==> config.mk <==
export PLATFORM = asap7
export DESIGN_NAME = lsu_tlul_host
export DESIGN_NICKNAME = d
export VERILOG_FILES = /design/src/rtl/lsu_tlul_host.sv
export SDC_FILE = /design/constraint.sdc
export NUM_CORES = 1
export LEC_CHECK = 0
export BUFFER_PORTS_ARGS = -buffer_cell BUFx2_ASAP7_75t_R
export CAP_MARGIN = 20
export CORE_UTILIZATION = 23
export CORNER = WC
export DETAILED_ROUTE_END_ITERATION = 10
export GPL_TIMING_DRIVEN = 0
export PLACE_DENSITY_LB_ADDON = 0.2
export SYNTH_ARGS = -nofsm -noshare
export SYNTH_HDL_FRONTEND = slang
export SYNTH_SLANG_ARGS = --single-unit
==> constraint.sdc <==
# times in ps, capacitances in fF
create_clock -name clk_i -period 290 [get_ports clk_i]
set_clock_uncertainty 15 [all_clocks]
set_input_delay 29 -clock clk_i [delete_from_list [all_inputs] [get_ports clk_i]]
set_output_delay 29 -clock clk_i [all_outputs]
set_load 3 [all_outputs]
==> src/rtl/lsu_tlul_host.sv <==
// TL-UL host adapter for the core LSU data port. Issues A-channel requests from
// core requests and returns in-order D-channel responses, flagging tag mismatches.

package tlul_pkg;

   typedef enum logic [2:0] {
      PutFullData    = 3'h0,
      PutPartialData = 3'h1,
      Get            = 3'h4
   } tl_a_op_e;

   typedef enum logic [2:0] {
      AccessAck     = 3'h0,
      AccessAckData = 3'h1
   } tl_d_op_e;

   typedef struct packed {
      logic [3:0] instr_type;
      logic [6:0] cmd_intg;
      logic [6:0] data_intg;
   } tl_a_user_t;

   localparam tl_a_user_t TL_A_USER_DEFAULT = '{
      instr_type: 4'h9,
      cmd_intg:   7'h00,
      data_intg:  7'h00
   };

   typedef struct packed {
      logic [6:0] rsp_intg;
      logic [6:0] data_intg;
   } tl_d_user_t;

   typedef struct packed {
      logic        a_valid;
      tl_a_op_e    a_opcode;
      logic [2:0]  a_param;
      logic [1:0]  a_size;
      logic [7:0]  a_source;
      logic [31:0] a_address;
      logic [3:0]  a_mask;
      logic [31:0] a_data;
      tl_a_user_t  a_user;
      logic        d_ready;
   } tl_h2d_t;

   typedef struct packed {
      logic        d_valid;
      tl_d_op_e    d_opcode;
      logic [2:0]  d_param;
      logic [1:0]  d_size;
      logic [7:0]  d_source;
      logic        d_sink;
      logic [31:0] d_data;
      tl_d_user_t  d_user;
      logic        d_error;
      logic        a_ready;
   } tl_d2h_t;

endpackage

module lsu_tlul_host
   import tlul_pkg::*;
#(
   parameter int unsigned MaxOutstanding = 2,
   parameter int unsigned TagW           = 2
) (
   input  logic        clk_i,
   input  logic        rst_ni,
   input  logic        data_req_i,
   output logic        data_gnt_o,
   input  logic        data_we_i,
   input  logic [3:0]  data_be_i,
   input  logic [31:0] data_addr_i,
   input  logic [31:0] data_wdata_i,
   output logic        data_rvalid_o,
   output logic [31:0] data_rdata_o,
   output logic        data_err_o,
   output tl_h2d_t     tl_o,
   input  tl_d2h_t     tl_i,
   output logic        proto_err_o
);

   localparam int unsigned CntW = $clog2(MaxOutstanding + 1);
   localparam logic [CntW-1:0] CntMax  = CntW'(MaxOutstanding);
   localparam logic [TagW-1:0] TagLast = TagW'(MaxOutstanding - 1);

   logic [CntW-1:0] cnt, cnt_d;
   logic [TagW-1:0] iss_tag, iss_tag_d;
   logic [TagW-1:0] ret_tag, ret_tag_d;
   logic            proto_err, proto_err_d;

   logic a_valid;
   logic gnt;
   logic rsp;
   logic src_mismatch;
   logic unexpected;

   function automatic logic [TagW-1:0] tag_inc(input logic [TagW-1:0] tag);
      return (tag == TagLast) ? '0 : tag + TagW'(1);
   endfunction

   // Handshakes are gated by rst_ni so nothing is granted or returned while reset is held.
   assign a_valid      = rst_ni && data_req_i && (cnt < CntMax);
   assign gnt          = a_valid && tl_i.a_ready;
   assign rsp          = rst_ni && tl_i.d_valid && (cnt != '0);
   assign unexpected   = rst_ni && tl_i.d_valid && (cnt == '0);
   assign src_mismatch = (tl_i.d_source != 8'(ret_tag));

   always_comb begin
      // NOTE: every always_comb output gets a default first so no path leaves it unassigned (no latch).
      tl_o           = '0;
      tl_o.a_valid   = a_valid;
      tl_o.a_param   = 3'h0;
      tl_o.a_size    = 2'd2;
      tl_o.a_source  = 8'(iss_tag);
      tl_o.a_address = {data_addr_i[31:2], 2'b00};
      tl_o.a_data    = data_wdata_i;
      tl_o.a_user    = TL_A_USER_DEFAULT;
      tl_o.d_ready   = 1'b1;
      if (!data_we_i) begin
         tl_o.a_opcode = Get;
         tl_o.a_mask   = 4'hF;
      end else if (data_be_i == 4'hF) begin
         tl_o.a_opcode = PutFullData;
         tl_o.a_mask   = data_be_i;
      end else begin
         tl_o.a_opcode = PutPartialData;
         tl_o.a_mask   = data_be_i;
      end
   end

   always_comb begin
      cnt_d       = cnt;
      iss_tag_d   = iss_tag;
      ret_tag_d   = ret_tag;
      proto_err_d = proto_err;
      unique case ({gnt, rsp})
         2'b10:   cnt_d = cnt + CntW'(1);
         2'b01:   cnt_d = cnt - CntW'(1);
         default: cnt_d = cnt;
      endcase
      if (gnt) begin
         iss_tag_d = tag_inc(iss_tag);
      end
      if (rsp) begin
         ret_tag_d = tag_inc(ret_tag);
      end
      if (unexpected || (rsp && src_mismatch)) begin
         proto_err_d = 1'b1;
      end
   end

   always_ff @(posedge clk_i or negedge rst_ni) begin
      // NOTE: sequential state uses non-blocking assignments so all flops update from pre-edge values.
      if (!rst_ni) begin
         cnt       <= '0;
         iss_tag   <= '0;
         ret_tag   <= '0;
         proto_err <= 1'b0;
      end else begin
         cnt       <= cnt_d;
         iss_tag   <= iss_tag_d;
         ret_tag   <= ret_tag_d;
         proto_err <= proto_err_d;
      end
   end

   assign data_gnt_o    = gnt;
   assign data_rvalid_o = rsp;
   assign data_rdata_o  = tl_i.d_data;
   assign data_err_o    = rsp && (tl_i.d_error || src_mismatch);
   assign proto_err_o   = proto_err;

   // Response fields the core interface has no use for.
   logic unused_inputs;
   assign unused_inputs = ^{tl_i.d_opcode, tl_i.d_param, tl_i.d_size, tl_i.d_sink,
                            tl_i.d_user, data_addr_i[1:0]};

endmodule

==> flow_summary.yaml, run 1 <==
clock_tree:
  cts-root-buf: "BUFx2"
  clk_latency_ps: 54
  cts.sinks: 7
  cts_buffer_depth: 2
  cts_tree: "done"
  path_clk_slew_ps: 23
  htreeDepth: 1
  numCtsBuffers: 3
grt:
  grt_pass1_wl_um: 784
  m4_usage_pct: 6.410
  grtUsagem2_pct: 9.173
  grt_max_degree: 8
  gr-total-overflow: 0
  busiest_layer: "M2"
  grt_pass1_vias: 1921
  grt_usage_pct: 5.945
  grtUsagem3_pct: 9.119
floorplan:
  die-area_um2: 104.6
  boundaryPins: 278
  die_y_um: 10.23
  coreArea_um2: 66.05
  start_util_pct: 23.58
  num_rows: 30
  die_x_um: 10.23
cells_and_area:
  regArea_um2: 2.654
  fillCellCount: 392
  final_net_count: 487
  instances_no_fill: 408
  layout_commonest_cell: "BUFx2"
  multi_input_area_um2: 3.324
  mostFrequentLayoutCells: "259 x BUFx2, 29 x TIELOx1, 11 x TIEHIx1, 7 x DFFASRHQNx1, 6 x BUFx6f"
  area_growth_syn_to_layout_pct: 90.27
  antenna_cells: 0
  drive_gt1_share_pct: 81.32
logic_synthesis:
  synth_warnings: 1
  synth_seq_cells: 7
  async_flop_share_pct: 100.0
  synth_area_um2: 15.57
  yosysUniqueCellTypes: 21
  synthCells: 172
  synth_flop_cell: "DFFASRHQNx1"
  ys_seq_area_share_pct: 17.04
  syn_avg_cell_area_um2: 0.09053
critical_path:
  cpPeakStageDelay_ps: 102
  crit_fanout: 3
  path_delay_family: "simple AND/OR/NAND/NOR gates"
  slowest_stage: "DFFASRHQNx1"
  start_kind: "flop"
  crit_path_end_kind: "output pin"
  worstPathArrival_ps: 340
  critical_path.cell_chain: "AND2x2, OR5x1, OA21x2, BUFx6f"
  path_class: "reg2out"
  critical_path_required_ps: 246
  path_buf_inv: 1
timing:
  worstMarginPinSlew_ps: 60.73
  slew_headroom_pct: 81.02
  setup_viol: 9
  fin_crit_sh_pct: 132.4
  fmax_mhz: 2605
  setup_ws_ps: -93.84
  finalHoldViolCount: 0
  period_needed_ps: 383.8
  grt_setup_unrepaired: "true"
  slew_viol_final: 0
  finalSetupTns_ps: -380.9
detailed_routing:
  firstDrtPassIters: 2
  drt-initial-drc-count: 8
  vias_per_cell: 4.409
  drc: 0
  avgRoutedWirePerCell_um: 1.414
  vias: 1799
  routed_wl_um: 577
  postRouteAntennaNets: 0
job:
  maxCapViolCount: 0
outcome:
  violations: "setup timing"
  status: "finished, violations left"
placed_design:
  numPortBuffers: 125
  dp.cells: 395
  place_congestion: 0.5242
  dpl.hpwl_um: 554.8
power_and_ir_drop:
  power_leakage_nw: 381.9
  cellPowerDensity_nw_per_um2: 6213
  ir_drop_uv: 2348
worst_hold_path:
  hp-class: "in2async"
## Yosys cell counts, types with 2 or more instances
master,count,area (um^2)
AND2x2,2,0.1750
AND2x4,2,0.2916
XNOR2x2,3,0.4811
INVx1,5,0.2187
OR2x2,5,0.4374
DFFASRHQNx1,7,2.654
NOR2x1,3,0.2624
AO21x1,2,0.1750
BUFx2,129,9.404
AOI21x1,3,0.3499
## state kept, by name, summed over array words and instances (netlist names)
| signal | count |
|---|---|
| ret_tag | 2 |
| cnt | 2 |
| proto_err_o | 1 |
| iss_tag | 2 |
## through the flow
stage	power, mW	utilization [%]	setup WS [ps]	instance area (um^2)	hold WS [ps]
2_1_floorplan	0.1221	-	-31.58	17.25	-14.25
3_3_place_gp	0.1534	42.56	-50.41	28.11	18.37
3_5_place_dp	0.1538	42.56	-50.56	28.11	19.01
4_1_cts	0.1833	44.48	-100.7	29.38	6.287
5_1_grt	0.1921	44.86	-103.2	29.63	6.249
6_report	0.1841	44.86	-93.84	29.63	8.529
## area by class of cell
class	instances	share of cell area, %
Tap cell	60	5.906
Sequential cell	7	8.957
Inverter	5	0.7382
Clock buffer	4	0.9843
Multi-Input combinational cell	29	11.22
Timing Repair Buffer	135	34.55
Buffer	128	31.74
Tie cell	40	5.906
## path summary, 6_finish.rpt
check	from	to	slack, ps	cells after the start
setup / recovery	ret_tag[0]	data_err_o	-94	4
hold / removal	rst_ni	cnt[1]	9	3
setup reg to reg	ret_tag[0]	proto_err_o	-72	6
hold reg to reg	iss_tag[1]	iss_tag[1]	67	1
max in group asynchronous	rst_ni	ret_tag[1]	230	3
min in group clk_i	tl_i[0]	iss_tag[1]	21	4
## timing repair
| action | 4_1_cts | 5_1_grt |
|---|---|---|
| pin swaps | 8 | 4 |
| resized for setup | 13 | 6 |
| setup buffers | 8 | 1 |
| endpoints found under the setup margin | 7 | 9 |
| hold buffers | 2 | 0 |
| hold endpoints to repair | 7 | 0 |
## power by group
group,switching (mW),total (mW),internal (mW)
Combinational,0.0596,0.127,0.0672
Sequential,0.00604,0.0380,0.0319
Clock,0.00817,0.0190,0.0108
## cells by family after synthesis
logic type	synth area share, %
flops	17.04
compound gates	4.682
other cells	0.5618
buf+inv	61.80
xor+xnor	5.243
simple gates	10.67
## per-layer routing
layer  wire length (um)  up-vias
M7                    0        -
M6                    0        0
M5                  103        0
M4                  147      136
M3                  188      265
M2                  137      693
M1                    -      705
## worst register-to-register path, stage by stage, from the launching register on
cell and delay, ps:
DFFASRHQNx1 102, AND2x2 41, OR5x1 70, BUFx2 35
BUFx3 25, AO21x1 32, AO21x2 37
Power figures use the tool's default switching activity.
==> inputs of run 2 (changes only) <==
--- a/config.mk
+++ b/config.mk
@@ -12,6 +12,7 @@
 export DETAILED_ROUTE_END_ITERATION = 10
 export GPL_TIMING_DRIVEN = 0
 export PLACE_DENSITY_LB_ADDON = 0.2
+export REMOVE_ABC_BUFFERS = 1
 export SYNTH_ARGS = -nofsm -noshare
 export SYNTH_HDL_FRONTEND = slang
 export SYNTH_SLANG_ARGS = --single-unit
==> run 2 against run 1 <==
The run still ends with setup timing unresolved. Clock power rose by 3%. Sequential cell count did not move. Sequential share of layout area rose by 11 points. Register-to-register slack barely moved. Cell count fell by 54%. Global-route usage rose by 8.3 points. Largest power group unchanged.
==> flow_summary.yaml, run 2 (same netlist as run 1, synthesis figures left out) <==
outcome:
  status: "finished, violations left"
  violations: "setup timing"
cells_and_area:
  area_growth_syn_to_layout_pct: -12.73
  drive_gt1_share_pct: 49.22
  final_cell_area_um2: 13.59
  final_net_count: 267
  utilization_pct: 20.57
  fillCellCount: 309
  layout_commonest_cell: "BUFx2"
  mostFrequentLayoutCells: "39 x BUFx2, 29 x TIELOx1, 11 x TIEHIx1, 7 x DFFASRHQNx1, 6 x BUFx6f"
  largestRegisters: "cnt (2), iss_tag (2), ret_tag (2)"
  antenna_cells: 0
placed_design:
  place_congestion: 0.6338
  placed_area_um2: 11.84
  numPortBuffers: 31
  post-place-ws_ps: -69.75
  dpl.hpwl_mm: 1.226
power_and_ir_drop:
  ir_drop_uv: 1780
  cellPowerDensity_nw_per_um2: 9580
  power_leakage_nw: 135.0
detailed_routing:
  firstDrtPassIters: 4
  vias_per_cell: 5.723
  drt-initial-drc-count: 23
  routed_wl_mm: 1.271
  drc: 0
  postRouteAntennaNets: 0
  avgRoutedWirePerCell_um: 6.761
  vias: 1076
floorplan:
  die-area_um2: 104.6
  num_rows: 30
  die_y_um: 10.23
  coreArea_um2: 66.05
  die_x_um: 10.23
  boundaryPins: 278
  start_util_pct: 23.58
critical_path:
  path_class: "reg2out"
  crit_path_end_kind: "output pin"
  worstPathArrival_ps: 341
  slowest_stage: "DFFASRHQNx1"
  critical_path.cell_chain: "XNOR2x1, OR5x1, OA21x2, BUFx6f"
  crit_fanout: 2
  critical_path_required_ps: 246
  cpPeakStageDelay_ps: 102
  reg2reg_depth: 6
  crit_start: "ret_tag[1]"
  r2r-start: "ret_tag[1]"
  start_kind: "flop"
timing:
  worstMarginPinSlew_ps: 59.90
  slew_headroom_pct: 81.28
  finalHoldViolCount: 0
  period_needed_ps: 385.0
  slew_viol_final: 0
  finalSetupTns_ps: -383.9
  setup_ws_ps: -94.97
  fin_crit_sh_pct: 132.7
  fmax_mhz: 2598
  setup_viol: 9
  grt_setup_unrepaired: "true"
clock_tree:
  htreeDepth: 1
  path_clk_slew_ps: 25
  clk_latency_ps: 55
  cts-root-buf: "BUFx2"
  cts_buffer_depth: 2
  numCtsBuffers: 3
  cts_tree: "done"
  cts.sinks: 7
job:
  maxCapViolCount: 0
grt:
  grt_pass1_vias: 996
  grt_pass1_wl_mm: 1.406
  grt_max_degree: 8
  grt_usage_pct: 14.28
  gr-total-overflow: 0
worst_hold_path:
  hp-class: "in2async"
==> run 2: worst max-delay path, delay by kind of cell, from the launching register on <==
family	cells	cell delay, ps
AOI/OAI and AO/OA	1	42
xor gates and xnor gates	1	39
buffers and inverters	1	28
DFF	1	102
and+or+nand+nor	1	75
==> run 2: cell type report <==
type / instances / area [um^2] / share of cell area [%]
tie: 40 / 1.750 / 12.88
inverter: 5 / 0.2187 / 1.609
sequential: 7 / 2.654 / 19.53
tap: 60 / 1.750 / 12.88
timing repair buffer: 43 / 3.601 / 26.50
multi-input combinational: 29 / 3.324 / 24.46
clock buffer: 4 / 0.2916 / 2.146
==> run 2: report_power, final <==
group | total (mW) | leakage, nW | switching, mW | internal [mW]
logic | 0.0724 | 115 | 0.0347 | 0.0376
registers | 0.0383 | 16.5 | 0.00636 | 0.0319
clock network | 0.0195 | 3.77 | 0.00870 | 0.0108
total | 0.130 | 135 | 0.0498 | 0.0803
==> run 2: final timing paths <==
check / to / slack, ps
worst min register to register: iss_tag[1] / 69
min in group clk_i: iss_tag[1] / 21
worst max-delay path: data_err_o / -95
worst max register to register: proto_err_o / -73
worst min-delay path: cnt[0] / 10
max in group asynchronous: cnt[1] / 229
==> run 2: repair_timing <==
action,4_1_cts,5_1_grt
hold buffers,2,0
gates cloned,0,0
hold endpoints to repair,7,0
setup buffers,9,2
endpoints found under the setup margin,6,9
pin swaps,8,5
gates resized for setup,14,5
==> run 2: per-layer routing <==
| metal | vias up | global-route usage (%) | wire length, um |
|---|---|---|---|
| M7 | - | 4.572 | 48 |
| M6 | 16 | 5.943 | 51 |
| M5 | 72 | 43.54 | 632 |
| M4 | 188 | 14.90 | 248 |
| M3 | 153 | 7.609 | 171 |
| M2 | 383 | 6.973 | 118 |
| M1 | 264 | - | - |
==> run 2: per-stage QoR <==
stage / power, mW / hold WS, ps / std cells
3_3_place_gp: 0.09538 / 19.08 / 172
4_1_cts: 0.1272 / 10.17 / 187
2_1_floorplan: 0.08221 / -14.25 / 81
6_report: 0.1302 / 10.43 / 188
3_5_place_dp: 0.09578 / 19.64 / 172
5_1_grt: 0.1351 / 11.56 / 188
==> inputs of run 3 (changes only) <==
--- a/config.mk
+++ b/config.mk
@@ -5,11 +5,12 @@
 export SDC_FILE = /design/constraint.sdc
 export NUM_CORES = 1
 export LEC_CHECK = 0
-export BUFFER_PORTS_ARGS = -buffer_cell BUFx2_ASAP7_75t_R
+export ABC_AREA = 1
 export CAP_MARGIN = 20
-export CORE_UTILIZATION = 23
+export CORE_UTILIZATION = 25
 export CORNER = WC
 export DETAILED_ROUTE_END_ITERATION = 10
+export DONT_BUFFER_PORTS = 1
 export GPL_TIMING_DRIVEN = 0
 export PLACE_DENSITY_LB_ADDON = 0.2
 export REMOVE_ABC_BUFFERS = 1
==> run 3 against run 2 <==
The flow still finishes with violations (setup timing). Non-clock buffer count fell by 33. Cell count fell by 8.5%. Hold slack got worse by 6.5 ps. Sequential cell count did not move. Synthesized cell count rose by 9.9%. Worst setup slack improved by 43 ps. Combinational power rose by 14%. Clock-buffer cell count did not move. Global-route usage fell by 0.25 points. Critical endpoint unchanged.
==> flow_summary.yaml, run 3 <==
critical_path:
  path_buf_inv: 0
  crit_path_end_kind: "output pin"
  r2r-start: "cnt[1]"
  critical_path_required_ps: 246
  reg2reg_depth: 6
  regToRegEndpoint: "cnt[1]"
  cpPeakStageDelay_ps: 98
  critical_path.cell_chain: "XOR2x2, AND2x4, NAND2x2, OA21x2"
  crit_cells: 4
  worstPathArrival_ps: 298
  reg2reg_slack_ps: -50
  path_delay_family: "flip-flops"
  crit_fanout: 2
  path_class: "reg2out"
  slowest_stage: "DFFASRHQNx1"
  start_kind: "flop"
timing:
  slew_viol_final: 0
  slew_headroom_pct: 76.83
  finalSetupTns_ps: -243.3
  period_needed_ps: 341.7
  fmax_mhz: 2927
  worstMarginPinSlew_ps: 74.13
  grt_setup_unrepaired: "true"
  hold_ws_ps: 3.923
  setup_viol: 8
  fin_crit_sh_pct: 117.8
  setup_ws_ps: -51.65
  finalHoldViolCount: 0
logic_synthesis:
  synth_area_leader_cell: "BUFx2"
  synth-simple-area-share_pct: 13.83
  synth-compound-area-share_pct: 4.441
  yosysUniqueCellTypes: 20
  synthDominantCellAreaShare_pct: 55.08
  syn_avg_cell_area_um2: 0.09033
  yosys.area_share.xor_xnor_pct: 6.746
  synth_comb_area_leader: "buffers and inverters"
  synth_flop_cell: "DFFASRHQNx1"
  synth_area_um2: 17.07
  ys_seq_area_share_pct: 15.54
  async_flop_share_pct: 100.0
  ys_top_cells_by_area: "BUFx2 55%, DFFASRHQNx1 16%, NOR2x1 4.1%"
  synth_seq_cells: 7
  synth_warnings: 1
  synthCells: 189
  yosysMostFrequentCell: "BUFx2"
  synth_fa_ha_area_share_pct: 0
  synth_common_cells: "129 x BUFx2, 15 x INVx1, 8 x NOR2x1"
worst_hold_path:
  hp-start: "tl_i[65]"
  min_path_cells: 3
  hp-class: "in2reg"
  min_to: "proto_err_o"
grt:
  grt_max_degree: 8
  grt_pass1_wl_mm: 1.450
  grt_usage_pct: 14.03
  gr-total-overflow: 0
  grt_pass1_vias: 901
cells_and_area:
  drive_gt1_share_pct: 29.46
  final_net_count: 251
  mostFrequentLayoutCells: "29 x TIELOx1, 13 x INVx1, 12 x BUFx2, 11 x TIEHIx1"
  final_cell_area_um2: 12.45
  antenna_cells: 0
  layout_commonest_cell: "TIELOx1"
  fillCellCount: 299
  instances_no_fill: 172
  area_growth_syn_to_layout_pct: -27.07
  regArea_um2: 2.654
  largestRegisters: "cnt (2), iss_tag (2), ret_tag (2)"
  multi_input_area_um2: 4.447
detailed_routing:
  avgRoutedWirePerCell_um: 7.360
  postRouteAntennaNets: 0
  firstDrtPassIters: 2
  routed_wl_mm: 1.266
  drt-initial-drc-count: 7
  drc: 0
  vias_per_cell: 5.715
  vias: 983
floorplan:
  die_y_um: 10.26
  die_x_um: 10.26
  boundaryPins: 278
  num_rows: 30
  coreArea_um2: 66.48
  start_util_pct: 25.68
  die-area_um2: 105.3
clock_tree:
  cts.sinks: 7
  cts_tree: "done"
  path_clk_slew_ps: 23
  htreeDepth: 1
  cts_buffer_depth: 2
  clk_latency_ps: 54
  cts-root-buf: "BUFx2"
  numCtsBuffers: 3
placed_design:
  dpl.hpwl_mm: 1.229
  placed_area_um2: 11.08
  place_congestion: 0.5971
  dp.cells: 158
  numPortBuffers: 0
outcome:
  violations: "setup timing"
  status: "finished, violations left"
power_and_ir_drop:
  power_leakage_nw: 91.29
  cellPowerDensity_nw_per_um2: 10880
  ir_drop_uv: 1807
job:
  maxCapViolCount: 0
## run 3: repair_timing
action / in CTS / in global routing
hold endpoints to repair: 8 / 0
pin swaps: 5 / 4
gates resized for setup: 5 / 2
setup buffers: 5 / 1
hold buffers: 4 / 0
endpoints found under the setup margin: 11 / 10
## run 3: logic make-up (layout without fill, tap and decap cells)
| kind of cell | after synthesis | count (layout) |
|---|---|---|
| compound gates | 7 | 7 |
| xor+xnor | 7 | 7 |
| buf+inv | 144 | 29 |
| flops | 7 | 7 |
| other cells | 2 | 40 |
| simple gates | 22 | 22 |
## run 3: per-layer routing
metal / part of all wire, % / vias to the layer above / track usage (%) / wire [um]
M1: - / 231 / - / -
M2: 6.3 / 295 / 4.865 / 80
M3: 5.9 / 156 / 3.488 / 75
M4: 25 / 181 / 19.50 / 318
M5: 54 / 102 / 44.51 / 681
M6: 5.7 / 18 / 7.911 / 72
M7: 3.1 / - / 3.649 / 39
## run 3: metrics by stage
| step | total power, mW | util (%) | setup WS, ps |
|---|---|---|---|
| global route | 0.1409 | 18.73 | -61.88 |
| detailed placement | 0.1025 | 16.67 | -72.45 |
| CTS | 0.1330 | 18.51 | -58.94 |
| floorplan | 0.09796 | - | -54.49 |
| finish | 0.1354 | 18.73 | -51.65 |
| global placement | 0.1021 | 16.67 | -72.43 |
## run 3: worst register-to-register path, stage by stage (launching register included)
cell         delay (ps)
DFFASRHQNx1         103
BUFx6f               40
NAND2x2              27
NOR3x2               40
XOR2x1               40
NOR2x1               33
NOR2x2               16
## run 3: how the worst max path moves through the flow
stage | from | endpoint | slack (ps)
global route | ret_tag[0] | data_err_o | -62
CTS | ret_tag[0] | data_err_o | -59
global placement | cnt[1] | cnt[1] | -72
detailed placement | cnt[1] | cnt[1] | -72
finish | ret_tag[0] | data_err_o | -52
floorplan | cnt[1] | cnt[1] | -54
## run 3: area by class of cell
cell class | instances | share of cell area, %
clock buffers | 4 | 2.342
flip-flops and latches | 7 | 21.31
well taps | 60 | 14.05
repair buffers | 10 | 7.026
inverters | 15 | 5.504
tie cells | 40 | 14.05
multi-input cells | 36 | 35.71
## run 3: report_power, final
part | internal, mW | switching, mW
Clock | 0.0108 | 0.00826
Sequential | 0.0294 | 0.00433
Combinational | 0.0375 | 0.0450
Total | 0.0778 | 0.0576
